File: config.mk
export PLATFORM = ihp-sg13g2
export DESIGN_NAME = tick_receiver_flat
export DESIGN_NICKNAME = d
export VERILOG_FILES = /design/src/rtl/snake_pkg.sv /design/src/rtl/tick_receiver_if.sv /design/src/rtl/sync_edge.sv /design/src/rtl/tick_receiver.sv /design/src/flat_wrapper.sv
export SDC_FILE = /design/constraint.sdc
export NUM_CORES = 1
export LEC_CHECK = 0
export ABC_AREA = 1
export BUFFER_PORTS_ARGS = -buffer_cell sg13g2_buf_2
export CELL_PAD_IN_SITES_DETAIL_PLACEMENT = 2
export CELL_PAD_IN_SITES_GLOBAL_PLACEMENT = 2
export CORE_MARGIN = 25
export CORE_UTILIZATION = 38
export CTS_CLUSTER_SIZE = 8
export DETAILED_ROUTE_END_ITERATION = 7
export PLACE_DENSITY_LB_ADDON = 0.1
export SYNTH_ARGS = -nofsm -noshare
export SYNTH_HDL_FRONTEND = slang
export SYNTH_HIERARCHICAL = 1
export SYNTH_SLANG_ARGS = --single-unit
File: constraint.sdc
create_clock -name clk_i -period 2.55 [get_ports clk_i]
set_input_delay 0.51 -clock clk_i [delete_from_list [all_inputs] [get_ports clk_i]]
set_output_delay 0.51 -clock clk_i [all_outputs]
set_load 0.005 [all_outputs]
File: src/rtl/snake_pkg.sv
// Constants and state type shared by the snake game blocks.
package snake_pkg;

  localparam int unsigned TICK_CNT_W   = 25;
  localparam int unsigned TICK_TIMEOUT = 30_000_000;

  typedef enum logic {
    IDLE,
    PEND
  } tick_state_e;

endpackage

File: src/rtl/tick_receiver_if.sv
// Step handshake and tick status bundle between the tick receiver and the game engine.
interface tick_receiver_if
  import snake_pkg::*;
#(
  parameter int unsigned CNT_W = TICK_CNT_W
) ();

  logic             clk_slow_in;
  logic             step_ack;
  logic             clr;
  logic             step_req;
  logic             overrun;
  logic [7:0]       miss_cnt;
  logic [CNT_W-1:0] period;
  logic             period_valid;
  logic             timeout;

  modport master (
    output clk_slow_in,
    output step_ack,
    output clr,
    input  step_req,
    input  overrun,
    input  miss_cnt,
    input  period,
    input  period_valid,
    input  timeout
  );

  modport slave (
    input  clk_slow_in,
    input  step_ack,
    input  clr,
    output step_req,
    output overrun,
    output miss_cnt,
    output period,
    output period_valid,
    output timeout
  );

endinterface

File: src/rtl/sync_edge.sv
// Multi-flop synchronizer for an asynchronous level, followed by a rising-edge detector.
module sync_edge #(
  parameter int unsigned SYNC_STAGES = 2
) (
  input  logic clk_i,
  input  logic rst_ni,
  input  logic d_i,
  output logic q_o,
  output logic rise_o
);

  logic [SYNC_STAGES-1:0] sync_q;
  logic                   prev_q;

  always_ff @(posedge clk_i or negedge rst_ni) begin
    if (!rst_ni) begin
      sync_q <= '0;
      prev_q <= 1'b0;
    end else begin
      sync_q <= {sync_q[SYNC_STAGES-2:0], d_i};
      prev_q <= sync_q[SYNC_STAGES-1];
    end
  end

  assign q_o    = sync_q[SYNC_STAGES-1];
  assign rise_o = sync_q[SYNC_STAGES-1] & ~prev_q;

endmodule

File: src/rtl/tick_receiver.sv
// Turns slow-tick rising edges into a held step request, and tracks period, stalls and overruns.
module tick_receiver
  import snake_pkg::*;
#(
  parameter int unsigned SYNC_STAGES = 2,
  parameter int unsigned CNT_W       = TICK_CNT_W,
  parameter int unsigned TIMEOUT     = TICK_TIMEOUT
) (
  input  logic           clk_i,
  input  logic           rst_ni,
  tick_receiver_if.slave bus
);

  localparam logic [CNT_W-1:0] CntMax  = '1;
  localparam logic [CNT_W-1:0] ToLimit = CNT_W'(TIMEOUT - 1);

  logic             rise;
  logic             tick_level;
  logic             unused_tick_level;
  logic             overrun_evt;

  tick_state_e      state_q;
  logic             step_req_q;
  logic             overrun_q, overrun_d;
  logic [7:0]       miss_q, miss_d;
  logic [CNT_W-1:0] cnt_q, cnt_d, cnt_inc;
  logic [CNT_W-1:0] period_q, period_d;
  logic             seen_q, seen_d;
  logic             valid_q, valid_d;
  logic             timeout_q, timeout_d;

  sync_edge #(
    .SYNC_STAGES (SYNC_STAGES)
  ) u_sync_edge (
    .clk_i  (clk_i),
    .rst_ni (rst_ni),
    .d_i    (bus.clk_slow_in),
    .q_o    (tick_level),
    .rise_o (rise)
  );

  // Only the edge matters here; the synchronized level is not needed.
  assign unused_tick_level = tick_level;

  always_ff @(posedge clk_i or negedge rst_ni) begin
    if (!rst_ni) begin
      state_q    <= IDLE;
      step_req_q <= 1'b0;
    end else begin
      unique case (state_q)
        IDLE: begin
          if (rise) begin
            state_q    <= PEND;
            step_req_q <= 1'b1;
          end
        end
        PEND: begin
          // A rise coincident with the ack re-arms the request instead of dropping it.
          if (bus.step_ack && !rise) begin
            state_q    <= IDLE;
            step_req_q <= 1'b0;
          end
        end
        default: begin
          state_q    <= IDLE;
          step_req_q <= 1'b0;
        end
      endcase
    end
  end

  always_comb begin
    overrun_evt = (state_q == PEND) && rise && !bus.step_ack;
    cnt_inc     = (cnt_q == CntMax) ? cnt_q : cnt_q + CNT_W'(1);
    cnt_d       = rise ? '0 : cnt_inc;
    period_d    = rise ? cnt_inc : period_q;
    seen_d      = seen_q | rise;
    // The first interval runs from reset, so only the second rise yields a real period.
    valid_d     = valid_q | (rise & seen_q);
    timeout_d   = rise ? 1'b0 : (timeout_q | (cnt_q >= ToLimit));

    overrun_d = overrun_q;
    miss_d    = miss_q;
    if (bus.clr) begin
      overrun_d = overrun_evt;
      miss_d    = overrun_evt ? 8'd1 : 8'd0;
    end else if (overrun_evt) begin
      overrun_d = 1'b1;
      if (miss_q != 8'hff) begin
        miss_d = miss_q + 8'd1;
      end
    end
  end

  always_ff @(posedge clk_i or negedge rst_ni) begin
    if (!rst_ni) begin
      overrun_q <= 1'b0;
      miss_q    <= '0;
      cnt_q     <= '0;
      period_q  <= '0;
      seen_q    <= 1'b0;
      valid_q   <= 1'b0;
      timeout_q <= 1'b0;
    end else begin
      overrun_q <= overrun_d;
      miss_q    <= miss_d;
      cnt_q     <= cnt_d;
      period_q  <= period_d;
      seen_q    <= seen_d;
      valid_q   <= valid_d;
      timeout_q <= timeout_d;
    end
  end

  assign bus.step_req     = step_req_q;
  assign bus.overrun      = overrun_q;
  assign bus.miss_cnt     = miss_q;
  assign bus.period       = period_q;
  assign bus.period_valid = valid_q;
  assign bus.timeout      = timeout_q;

endmodule

File: src/flat_wrapper.sv
// flat-port wrapper written by rule: the top's interface ports become plain ports
module tick_receiver_flat import snake_pkg::*;
#(
  parameter int unsigned SYNC_STAGES = 2,
  parameter int unsigned CNT_W       = TICK_CNT_W,
  parameter int unsigned TIMEOUT     = TICK_TIMEOUT
)
  (clk_i, rst_ni, bus_clk_slow_in, bus_step_ack, bus_clr, bus_step_req, bus_overrun, bus_miss_cnt, bus_period, bus_period_valid, bus_timeout);
  tick_receiver_if #(.CNT_W(CNT_W)) bus_i ();
  input  logic clk_i;
  input  logic rst_ni;
  input wire logic [$bits(bus_i.clk_slow_in)-1:0] bus_clk_slow_in;
  input wire logic [$bits(bus_i.step_ack)-1:0] bus_step_ack;
  input wire logic [$bits(bus_i.clr)-1:0] bus_clr;
  output wire logic [$bits(bus_i.step_req)-1:0] bus_step_req;
  output wire logic [$bits(bus_i.overrun)-1:0] bus_overrun;
  output wire logic [$bits(bus_i.miss_cnt)-1:0] bus_miss_cnt;
  output wire logic [$bits(bus_i.period)-1:0] bus_period;
  output wire logic [$bits(bus_i.period_valid)-1:0] bus_period_valid;
  output wire logic [$bits(bus_i.timeout)-1:0] bus_timeout;
  assign bus_i.clk_slow_in = bus_clk_slow_in;
  assign bus_i.step_ack = bus_step_ack;
  assign bus_i.clr = bus_clr;
  assign bus_step_req = bus_i.step_req;
  assign bus_overrun = bus_i.overrun;
  assign bus_miss_cnt = bus_i.miss_cnt;
  assign bus_period = bus_i.period;
  assign bus_period_valid = bus_i.period_valid;
  assign bus_timeout = bus_i.timeout;
  tick_receiver #(.SYNC_STAGES(SYNC_STAGES), .CNT_W(CNT_W), .TIMEOUT(TIMEOUT)) u_core (.clk_i(clk_i), .rst_ni(rst_ni), .bus(bus_i));
endmodule
==> metrics.csv, run 1 <==
metric,value,unit
seq_area_frac_synth,58.0,%
clk_latency,0.33,ns
taps,0,
n_antenna_cell,0,
cts_max_level,4,
drt_iter0_drc,106,
start_kind,register,
dp_cells,388,
fin_ws,0.282,ns
ant_nets,0,
fin_nets,414,
area_growth,15.7,%
synth.area.top_cells,"dfrbpq_1 58%, nor2_1 7.3%, a21oi_1 4.6%",
yosys.area.top_type_share,58.0,%
critPathSlowestCell,nand4_1,
grt_pass1_wl,16700,um
crit_start,u_core/cnt_q[0]$_DFF_PN0_,
fmax,441,MHz
grt_max_degree,17,
setup_tns,0,ns
powerDensity,383,nW/um2
grt_pass1_vias,2648,
setup_viol,0,
drv_fanout,1,
worstMarginPinSlew,0.251,ns
drt_drc_violations_left,0,
worstSetupPathDepth,13,
pre_cts_ws,0.216,ns
stdcell_count,420,
syn_area,5660,um2
worst_r2r_path_depth,13,
violations,max-fanout violations,
io_pins,42,
core-area,14200,um2
critPathArrivalTime,2.47,ns
hold_viol,0,
die-height,172,um
power,2.50,mW
synth_warnings,5,
holdWs,0.195,ns
finalMaxSlewViolations,0,
cts.clk_slew.worst_paths,0.03,ns
metal3_length,4530,um
overflow,0,
regToRegSetupSlack,0.28,ns
gr-usage-all-layers,5.05,%
status,finished with violations,
die_w,172,um
synth-seq-cells,67,
r2r_end,u_core/bus.period[17]$_DFFE_PN0P_,
slew-limit-headroom,90.0,%
start_util,39.8,%
ys_types,26,
endpoint,u_core/bus.period[17]$_DFFE_PN0P_,
syn_nets,339,
crit_top_cell,nor3_2,
hp-class,register to register,
post-route-min-period,2.27,ns
drtPass1Iterations,4,
drt-metal2-wl,5650,um
root_buffer,buf_4,
clock-sinks,67,
crit_family,simple AND/OR/NAND/NOR gates,
cts_buffers,17,
maxCapViolCount,0,
post_drt_wl_per_cell,24.3,um
wirelength,10200,um
fill_cells,939,
postSynthAreaPerCell,16.9,um2
cp_num_buf_inv,2,
worstPathMaxFanout,8,
fp-row-count,31,
top_layer_used,Metal4,
drive_gt1_share,22.6,%
max_stage_delay,0.26,ns
finClkSkew,0.00295,ns
yosys.area.top_type,dfrbpq_1,
cts_tree,done,
via_per_inst,5.48,
end_kind,register,
regToRegStartpoint,u_core/cnt_q[0]$_DFF_PN0_,
synthCells,334,
path_class,register to register,
antenna_found_initial,0,
cp_data_required_time,2.76,ns
cts_buffer_depth,2,
gp_congestion,0.480,
io_buffer_count,41,
crit_path_cell_trace,"nand3_1, nor3_2, nand4_1, nor3_2, nand4_1, nor2b_2, nand3_1, nor3_2, nand2_2, buf_1, nand2b_2, inv_1, a21oi_1",
fin_crit_sh,89.0,%
vias,2300,
die_area,29600,um2
dp_hpwl,7720,um
wl_metal4,30,um
p_leak,504,nW
peakVddDrop,4.47,mV
rsz0062_at_grt,no,
==> layer usage <==
layer,global-route usage [%],up-vias
Metal1,-,1267
Metal2,12.6,1025
Metal3,8.10,8
Metal4,0,0
Metal5,0,-
==> worst min-delay path by stage <==
stage               slack (ns)  depth (start not counted)                                endpoint                                    from
floorplan                 0.18                          0  u_core/u_sync_edge/sync_q[1]$_DFF_PN0_  u_core/u_sync_edge/sync_q[0]$_DFF_PN0_
finish                    0.20                          0  u_core/u_sync_edge/sync_q[1]$_DFF_PN0_  u_core/u_sync_edge/sync_q[0]$_DFF_PN0_
global placement          0.19                          0  u_core/u_sync_edge/sync_q[1]$_DFF_PN0_  u_core/u_sync_edge/sync_q[0]$_DFF_PN0_
global route              0.20                          0  u_core/u_sync_edge/sync_q[1]$_DFF_PN0_  u_core/u_sync_edge/sync_q[0]$_DFF_PN0_
detailed placement        0.19                          0  u_core/u_sync_edge/sync_q[1]$_DFF_PN0_  u_core/u_sync_edge/sync_q[0]$_DFF_PN0_
CTS                       0.20                          0  u_core/u_sync_edge/sync_q[1]$_DFF_PN0_  u_core/u_sync_edge/sync_q[0]$_DFF_PN0_
==> flip-flops by register name, indices dropped and copies added (netlist names) <==
name,count
u_core/cnt_q,25
u_core/bus.overrun,1
u_core/bus.period,25
u_core/bus.miss_cnt,8
u_core/state_q,1
u_core/bus.step_req,1
u_core/u_sync_edge/sync_q,2
u_core/seen_q,1
u_core/u_sync_edge/prev_q,1
u_core/bus.timeout,1
u_core/bus.period_valid,1
==> Yosys cell counts (all sizes together) <==
library cell,n
nor3,14
nor4,1
and2,2
inv,47
xnor2,9
nand2,25
nor2b,12
dfrbpq,67
a21oi,33
buf,12
and3,3
nand4,3
xor2,3
o21ai,8
a21o,1
nor2,58
nand3,17
nand2b,19
==> worst register-to-register path, stage delays in order (launching register included) <==
cell,delay [ns]
dfrbpq_1,0.24
nand3_1,0.15
nor3_2,0.17
nand4_1,0.23
nor3_2,0.17
nand4_1,0.26
nor2b_2,0.13
nand3_1,0.14
nor3_2,0.18
nand2_2,0.10
buf_1,0.21
nand2b_2,0.06
inv_1,0.05
a21oi_1,0.07
==> area by class of cell <==
cell class / count / area (um2) / area share, %
multi-input combinational: 208 / 1960 / 29.9
sequential: 67 / 3280 / 50.1
inverter: 47 / 276 / 4.21
clock inverter: 13 / 70.8 / 1.08
clock buffer: 17 / 392 / 5.99
timing repair buffer: 68 / 572 / 8.73
==> where the power goes <==
group          switching [mW]  total, mW  internal (mW)
Combinational          0.0899      0.164         0.0745
Clock                   0.310      0.798          0.488
Sequential             0.0313       1.54           1.51
Total                   0.431       2.50           2.07
==> timing repair <==
item | in CTS | in global routing
endpoints found under the hold margin | 0 | 0
resized for setup | 0 | 1
setup buffers | 0 | 2
hold buffers | 0 | 0
setup endpoints to repair | 0 | 38
==> layout by cell type (no fill, tap or decap) <==
cell type / count
nand2b_1: 8
a21oi_1: 29
buf_1: 25
nand3_1: 17
nor2b_2: 2
and2_1: 2
nor3_1: 9
buf_2: 43
nand2b_2: 11
nor2b_1: 10
buf_8: 16
buf_4: 1
nor2_2: 1
nand4_1: 3
inv_1: 49
a21o_1: 1
xor2_1: 3
nor2_1: 57
o21ai_1: 8
nand2_2: 1
a21oi_2: 4
and3_1: 3
nor3_2: 5
xnor2_1: 9
dfrbpq_1: 67
nand2_1: 24
nor4_1: 1
inv_2: 11
==> stage by stage <==
step | instance area (um2) | util, %
6_report | 6550 | 46.0
2_1_floorplan | 5660 | -
4_1_cts | 6530 | 45.9
3_5_place_dp | 6060 | 42.6
5_1_grt | 6550 | 46.0
3_3_place_gp | 6060 | 42.6
==> kinds of logic after synthesis <==
logic type | synth area share [%]
AO/OA/AOI/OAI | 7.18
XOR/XNOR | 3.08
buffers and inverters | 7.57
flip-flops | 58.0
AND/OR/NAND/NOR | 24.2
Note: power is estimated with default switching activity, not from simulation.
==> run 2: changes to the inputs <==
- RECOVER_POWER: not set -> 50
==> metrics.csv, run 2 (synthesis results as in run 1) <==
metric,value,unit
status,finished with violations,
violations,max-fanout violations,
rsz0062_at_grt,no,
fp-row-count,31,
drt_drc_violations_left,0,
ant_nets,0,
slew-limit-headroom,89.0,%
finalMaxSlewViolations,0,
dp_cells,388,
fmax,441,MHz
die_w,172,um
end_kind,register,
clk_latency,0.33,ns
cts_tree,done,
via_per_inst,5.47,
overflow,0,
hp-start,u_core/u_sync_edge/sync_q[0]$_DFF_PN0_,
hold_buffers,0,
holdPathEnd,u_core/u_sync_edge/sync_q[1]$_DFF_PN0_,
crit_top_cell,nor3_2,
antenna_found_initial,0,
gr-usage-all-layers,5.05,%
critPathSlowestCell,nand4_1,
gp_congestion,0.480,
area_growth,15.2,%
layout_common_cells,"67 x dfrbpq_1, 58 x nor2_1, 49 x inv_1",
powerDensity,383,nW/um2
holdWs,0.195,ns
path_class,register to register,
fin_nets,414,
crit_family,simple AND/OR/NAND/NOR gates,
cts_buffers,17,
cts_max_level,4,
max_stage_delay,0.26,ns
worstPathMaxFanout,8,
io_buffer_count,41,
die-height,172,um
layout_commonest_cell,dfrbpq_1,
worst_r2r_path_depth,13,
cp_num_buf_inv,2,
drive_gt1_share,19.3,%
hp-class,register to register,
fin_util,45.8,%
drtPass1Iterations,4,
clock_power_share,31.9,%
root_buffer,buf_4,
power_frac_seq,61.7,%
setup_viol,0,
worstMarginPinSlew,0.277,ns
maxCapViolCount,0,
hold_path_depth,0,
drt-metal2-wl,5640,um
p_leak,504,nW
internal_power,2.07,mW
peakVddDrop,3.90,mV
clock-sinks,67,
fin_area,6520,um2
wirelength,10200,um
grt_pass1_vias,2648,
regToRegSetupSlack,0.28,ns
critPathArrivalTime,2.47,ns
core-area,14200,um2
io_pins,42,
cp_data_required_time,2.76,ns
swShare,17.2,%
taps,0,
combPwrFrac,6.4,%
metal3_length,4510,um
crit_path_cell_trace,"nand3_1, nor3_2, nand4_1, nor3_2, nand4_1, nor2b_2, nand3_1, nor3_2, nand2_2, buf_1, nand2b_2, inv_1, a21oi_1",
regToRegStartpoint,u_core/cnt_q[0]$_DFF_PN0_,
drt_iter0_drc,104,
hold_viol,0,
start_util,39.8,%
cts_buffer_depth,2,
fin_crit_sh,88.9,%
post_drt_wl_per_cell,24.3,um
dp_hpwl,7720,um
finClkSkew,0.00274,ns
die_area,29600,um2
post-route-min-period,2.27,ns
stdcell_count,420,
dpl_cell_area,6060,um2
r2r_end,u_core/bus.period[17]$_DFFE_PN0P_,
drv_fanout,1,
switching_power,430,uW
setup_tns,0,ns
wl_metal4,30,um
fill_cells,946,
n_antenna_cell,0,
vias,2299,
cts.clk_slew.worst_paths,0.03,ns
grt_max_degree,17,
start_kind,register,
grt_pass1_wl,16700,um
[run 2: area by class of cell]
cell class / instances / area, um2 / share of cell area (%)
inverters: 47 / 276 / 4.23
flip-flops and latches: 67 / 3280 / 50.3
clock inverters: 13 / 70.8 / 1.09
clock buffers: 17 / 392 / 6.01
repair buffers: 68 / 548 / 8.40
multi-input cells: 208 / 1950 / 29.9
[run 2: worst max-delay path by stage]
stage | startpoint | endpoint | slack [ns] | cells past startpoint
after floorplan | u_core/cnt_q[0]$_DFF_PN0_ | u_core/bus.period[20]$_DFFE_PN0P_ | 0.66 | 12
after global placement | u_core/cnt_q[0]$_DFF_PN0_ | u_core/cnt_q[1]$_DFF_PN0_ | 0.37 | 13
after detailed placement | u_core/cnt_q[0]$_DFF_PN0_ | u_core/bus.period[17]$_DFFE_PN0P_ | 0.22 | 13
after CTS | u_core/cnt_q[0]$_DFF_PN0_ | u_core/bus.period[17]$_DFFE_PN0P_ | 0.17 | 13
after global routing | u_core/cnt_q[0]$_DFF_PN0_ | u_core/bus.period[17]$_DFFE_PN0P_ | 0.02 | 13
final | u_core/cnt_q[0]$_DFF_PN0_ | u_core/bus.period[17]$_DFFE_PN0P_ | 0.28 | 13
[run 2: per-layer routing]
metal   part of all wire, %  up-vias  track usage, %
Metal5                    0        -               0
Metal4                 0.29        0               0
Metal3                   44        8            8.10
Metal2                   55     1024            12.6
Metal1                    -     1267               -
[run 2: through the flow]
step | total power [mW] | setup WS [ns]
finish | 2.50 | 0.283
global route | 2.60 | 0.0162
CTS | 2.54 | 0.171
detailed placement | 1.73 | 0.216
global placement | 1.72 | 0.371
floorplan | 1.63 | 0.663
[run 2: power groups by stage]
stage / logic [mW] / registers [mW] / clock network (mW)
CTS: 0.174 / 1.54 / 0.818
finish: 0.161 / 1.54 / 0.797
global route: 0.188 / 1.55 / 0.868
detailed placement: 0.172 / 1.56 / 0
global placement: 0.170 / 1.55 / 0
floorplan: 0.0817 / 1.55 / 0
[run 2: what timing repair did]
item | 4_1_cts | 5_1_grt
gates resized for setup | 0 | 1
setup endpoints to repair | 0 | 38
setup buffers | 0 | 2
[run 2: worst reg2reg max path, delay by kind of cell (launching register included)]
family	cells	stage delay (ns)
AND/OR/NAND/NOR	10	1.59
buffers and inverters	2	0.26
flip-flops	1	0.24
AO/OA/AOI/OAI	1	0.07
==> run 3: changes to the inputs <==
- CORE_UTILIZATION: 38 -> 39
- CTS_BUF_LIST: not set -> sg13g2_buf_4
- MAX_ROUTING_LAYER: not set -> Metal4
==> metrics.csv, run 3 (synthesis results as in run 1) <==
metric,value,unit
status,finished with violations,
violations,max-fanout violations,
via_per_inst,5.49,
worstMarginPinSlew,0.282,ns
finClkSkew,0.00702,ns
p_leak,490,nW
max_stage_delay,0.24,ns
peakVddDrop,5.72,mV
layout_commonest_cell,dfrbpq_1,
core-area,14100,um2
metal3_length,4490,um
clock-sinks,67,
drt_drc_violations_left,0,
fin_nets,419,
root_buffer,buf_4,
start_util,40.2,%
path_class,register to register,
hold_buffers,0,
gp_congestion,0.594,
cts.clk_slew.worst_paths,0.04,ns
crit_top_cell,nor3_2,
clk_latency,0.29,ns
cts_buffer_depth,2,
drive_gt1_share,18.8,%
taps,0,
endpoint,u_core/bus.period[13]$_DFFE_PN0P_,
vias,2333,
end_kind,register,
hp-start,u_core/u_sync_edge/sync_q[0]$_DFF_PN0_,
gr-usage-all-layers,7.13,%
post-route-min-period,2.24,ns
layout_common_cells,"67 x dfrbpq_1, 58 x nor2_1, 49 x inv_1",
cts_buffers,17,
setup_tns,0,ns
start_kind,register,
hp-class,register to register,
cts_tree,done,
die_w,170,um
powerDensity,346,nW/um2
rsz0062_at_grt,no,
wirelength,10200,um
worstSetupPathDepth,14,
critPathArrivalTime,2.39,ns
cp_data_required_time,2.70,ns
overflow,0,
dp_hpwl,7830,um
fp-row-count,31,
drt-metal2-wl,5680,um
grt_pass1_vias,2694,
fmax,447,MHz
n_antenna_cell,0,
setup_viol,0,
drtPass1Iterations,4,
crit_start,u_core/cnt_q[2]$_DFF_PN0_,
regToRegSetupSlack,0.31,ns
grt_max_degree,17,
io_buffer_count,41,
ant_nets,0,
power,2.22,mW
post_drt_wl_per_cell,24.0,um
cp_num_buf_inv,3,
hold_viol,0,
area_growth,13.3,%
slew-limit-headroom,88.8,%
die-height,170,um
worstPathMaxFanout,8,
die_area,29100,um2
crit_path_cell_trace,"nand3_1, nor3_2, nand4_1, buf_2, nor3_2, nand4_1, nor2b_2, nand3_1, nor3_2, nand2_2, buf_1, nand2b_2, inv_2, a21oi_1",
critPathSlowestCell,nand4_1,
drv_fanout,1,
wl_metal4,18,um
io_pins,42,
r2r_end,u_core/bus.period[13]$_DFFE_PN0P_,
drt_iter0_drc,55,
crit_family,simple AND/OR/NAND/NOR gates,
cts_max_level,4,
grt_pass1_wl,16800,um
fin_crit_sh,87.7,%
antenna_found_initial,0,
maxCapViolCount,0,
worst_r2r_path_depth,14,
regToRegStartpoint,u_core/cnt_q[2]$_DFF_PN0_,
finalMaxSlewViolations,0,
==> run 3: changes by cell type in the layout (fill, tap and decap cells not counted), sizes merged <==
cell	previous run	this run
buf	85	90
==> run 3: worst min-delay path by stage <==
stage                                        endpoint  cells past startpoint
2_1_floorplan  u_core/u_sync_edge/sync_q[1]$_DFF_PN0_                      0
3_3_place_gp   u_core/u_sync_edge/sync_q[1]$_DFF_PN0_                      0
3_5_place_dp   u_core/u_sync_edge/sync_q[1]$_DFF_PN0_                      0
4_1_cts        u_core/u_sync_edge/sync_q[1]$_DFF_PN0_                      0
5_1_grt        u_core/u_sync_edge/sync_q[1]$_DFF_PN0_                      0
6_report       u_core/u_sync_edge/sync_q[1]$_DFF_PN0_                      0
==> run 3: worst reg2reg max path, stage delays in order (launching register included) <==
cell      delay [ns]
dfrbpq_1        0.22
nand3_1         0.15
nor3_2          0.17
nand4_1         0.14
buf_2           0.11
nor3_2          0.13
nand4_1         0.24
nor2b_2         0.13
nand3_1         0.13
nor3_2          0.17
nand2_2         0.11
buf_1           0.21
nand2b_2        0.07
inv_2           0.04
a21oi_1         0.07
==> run 3: metrics by stage <==
stage | instance area (um2) | std cells | hold slack [ns] | setup WS, ns | util, %
5_1_grt | 6410 | 425 | 0.206 | 0.0267 | 45.6
6_report | 6410 | 425 | 0.198 | 0.314 | 45.6
4_1_cts | 6400 | 421 | 0.198 | 0.192 | 45.5
3_3_place_gp | 6080 | 391 | 0.187 | 0.343 | 43.3
3_5_place_dp | 6080 | 391 | 0.186 | 0.225 | 43.3
2_1_floorplan | 5660 | 334 | 0.184 | 0.663 | -
==> run 3: metal layers <==
metal,share of wire [%],GRT usage [%]
Metal5,0,-
Metal4,0.18,0
Metal3,44,8.10
Metal2,56,13.0
==> run 3: area by class of cell <==
cell class | count | area (um2)
inverter | 47 | 276
clock inverter | 13 | 70.8
multi-input combinational | 208 | 1950
sequential | 67 | 3280
timing repair buffer | 73 | 582
fill | 953 | 7650
clock buffer | 17 | 247
==> run 3: what timing repair did <==
item,4_1_cts,5_1_grt
endpoints found under the setup margin,0,18
setup buffers,0,4
gates resized for setup,0,1
==> run 3: power breakdown <==
group | switching, mW | internal, mW
logic | 0.0869 | 0.0693
registers | 0.0313 | 1.51
clock network | 0.263 | 0.258
total | 0.381 | 1.84
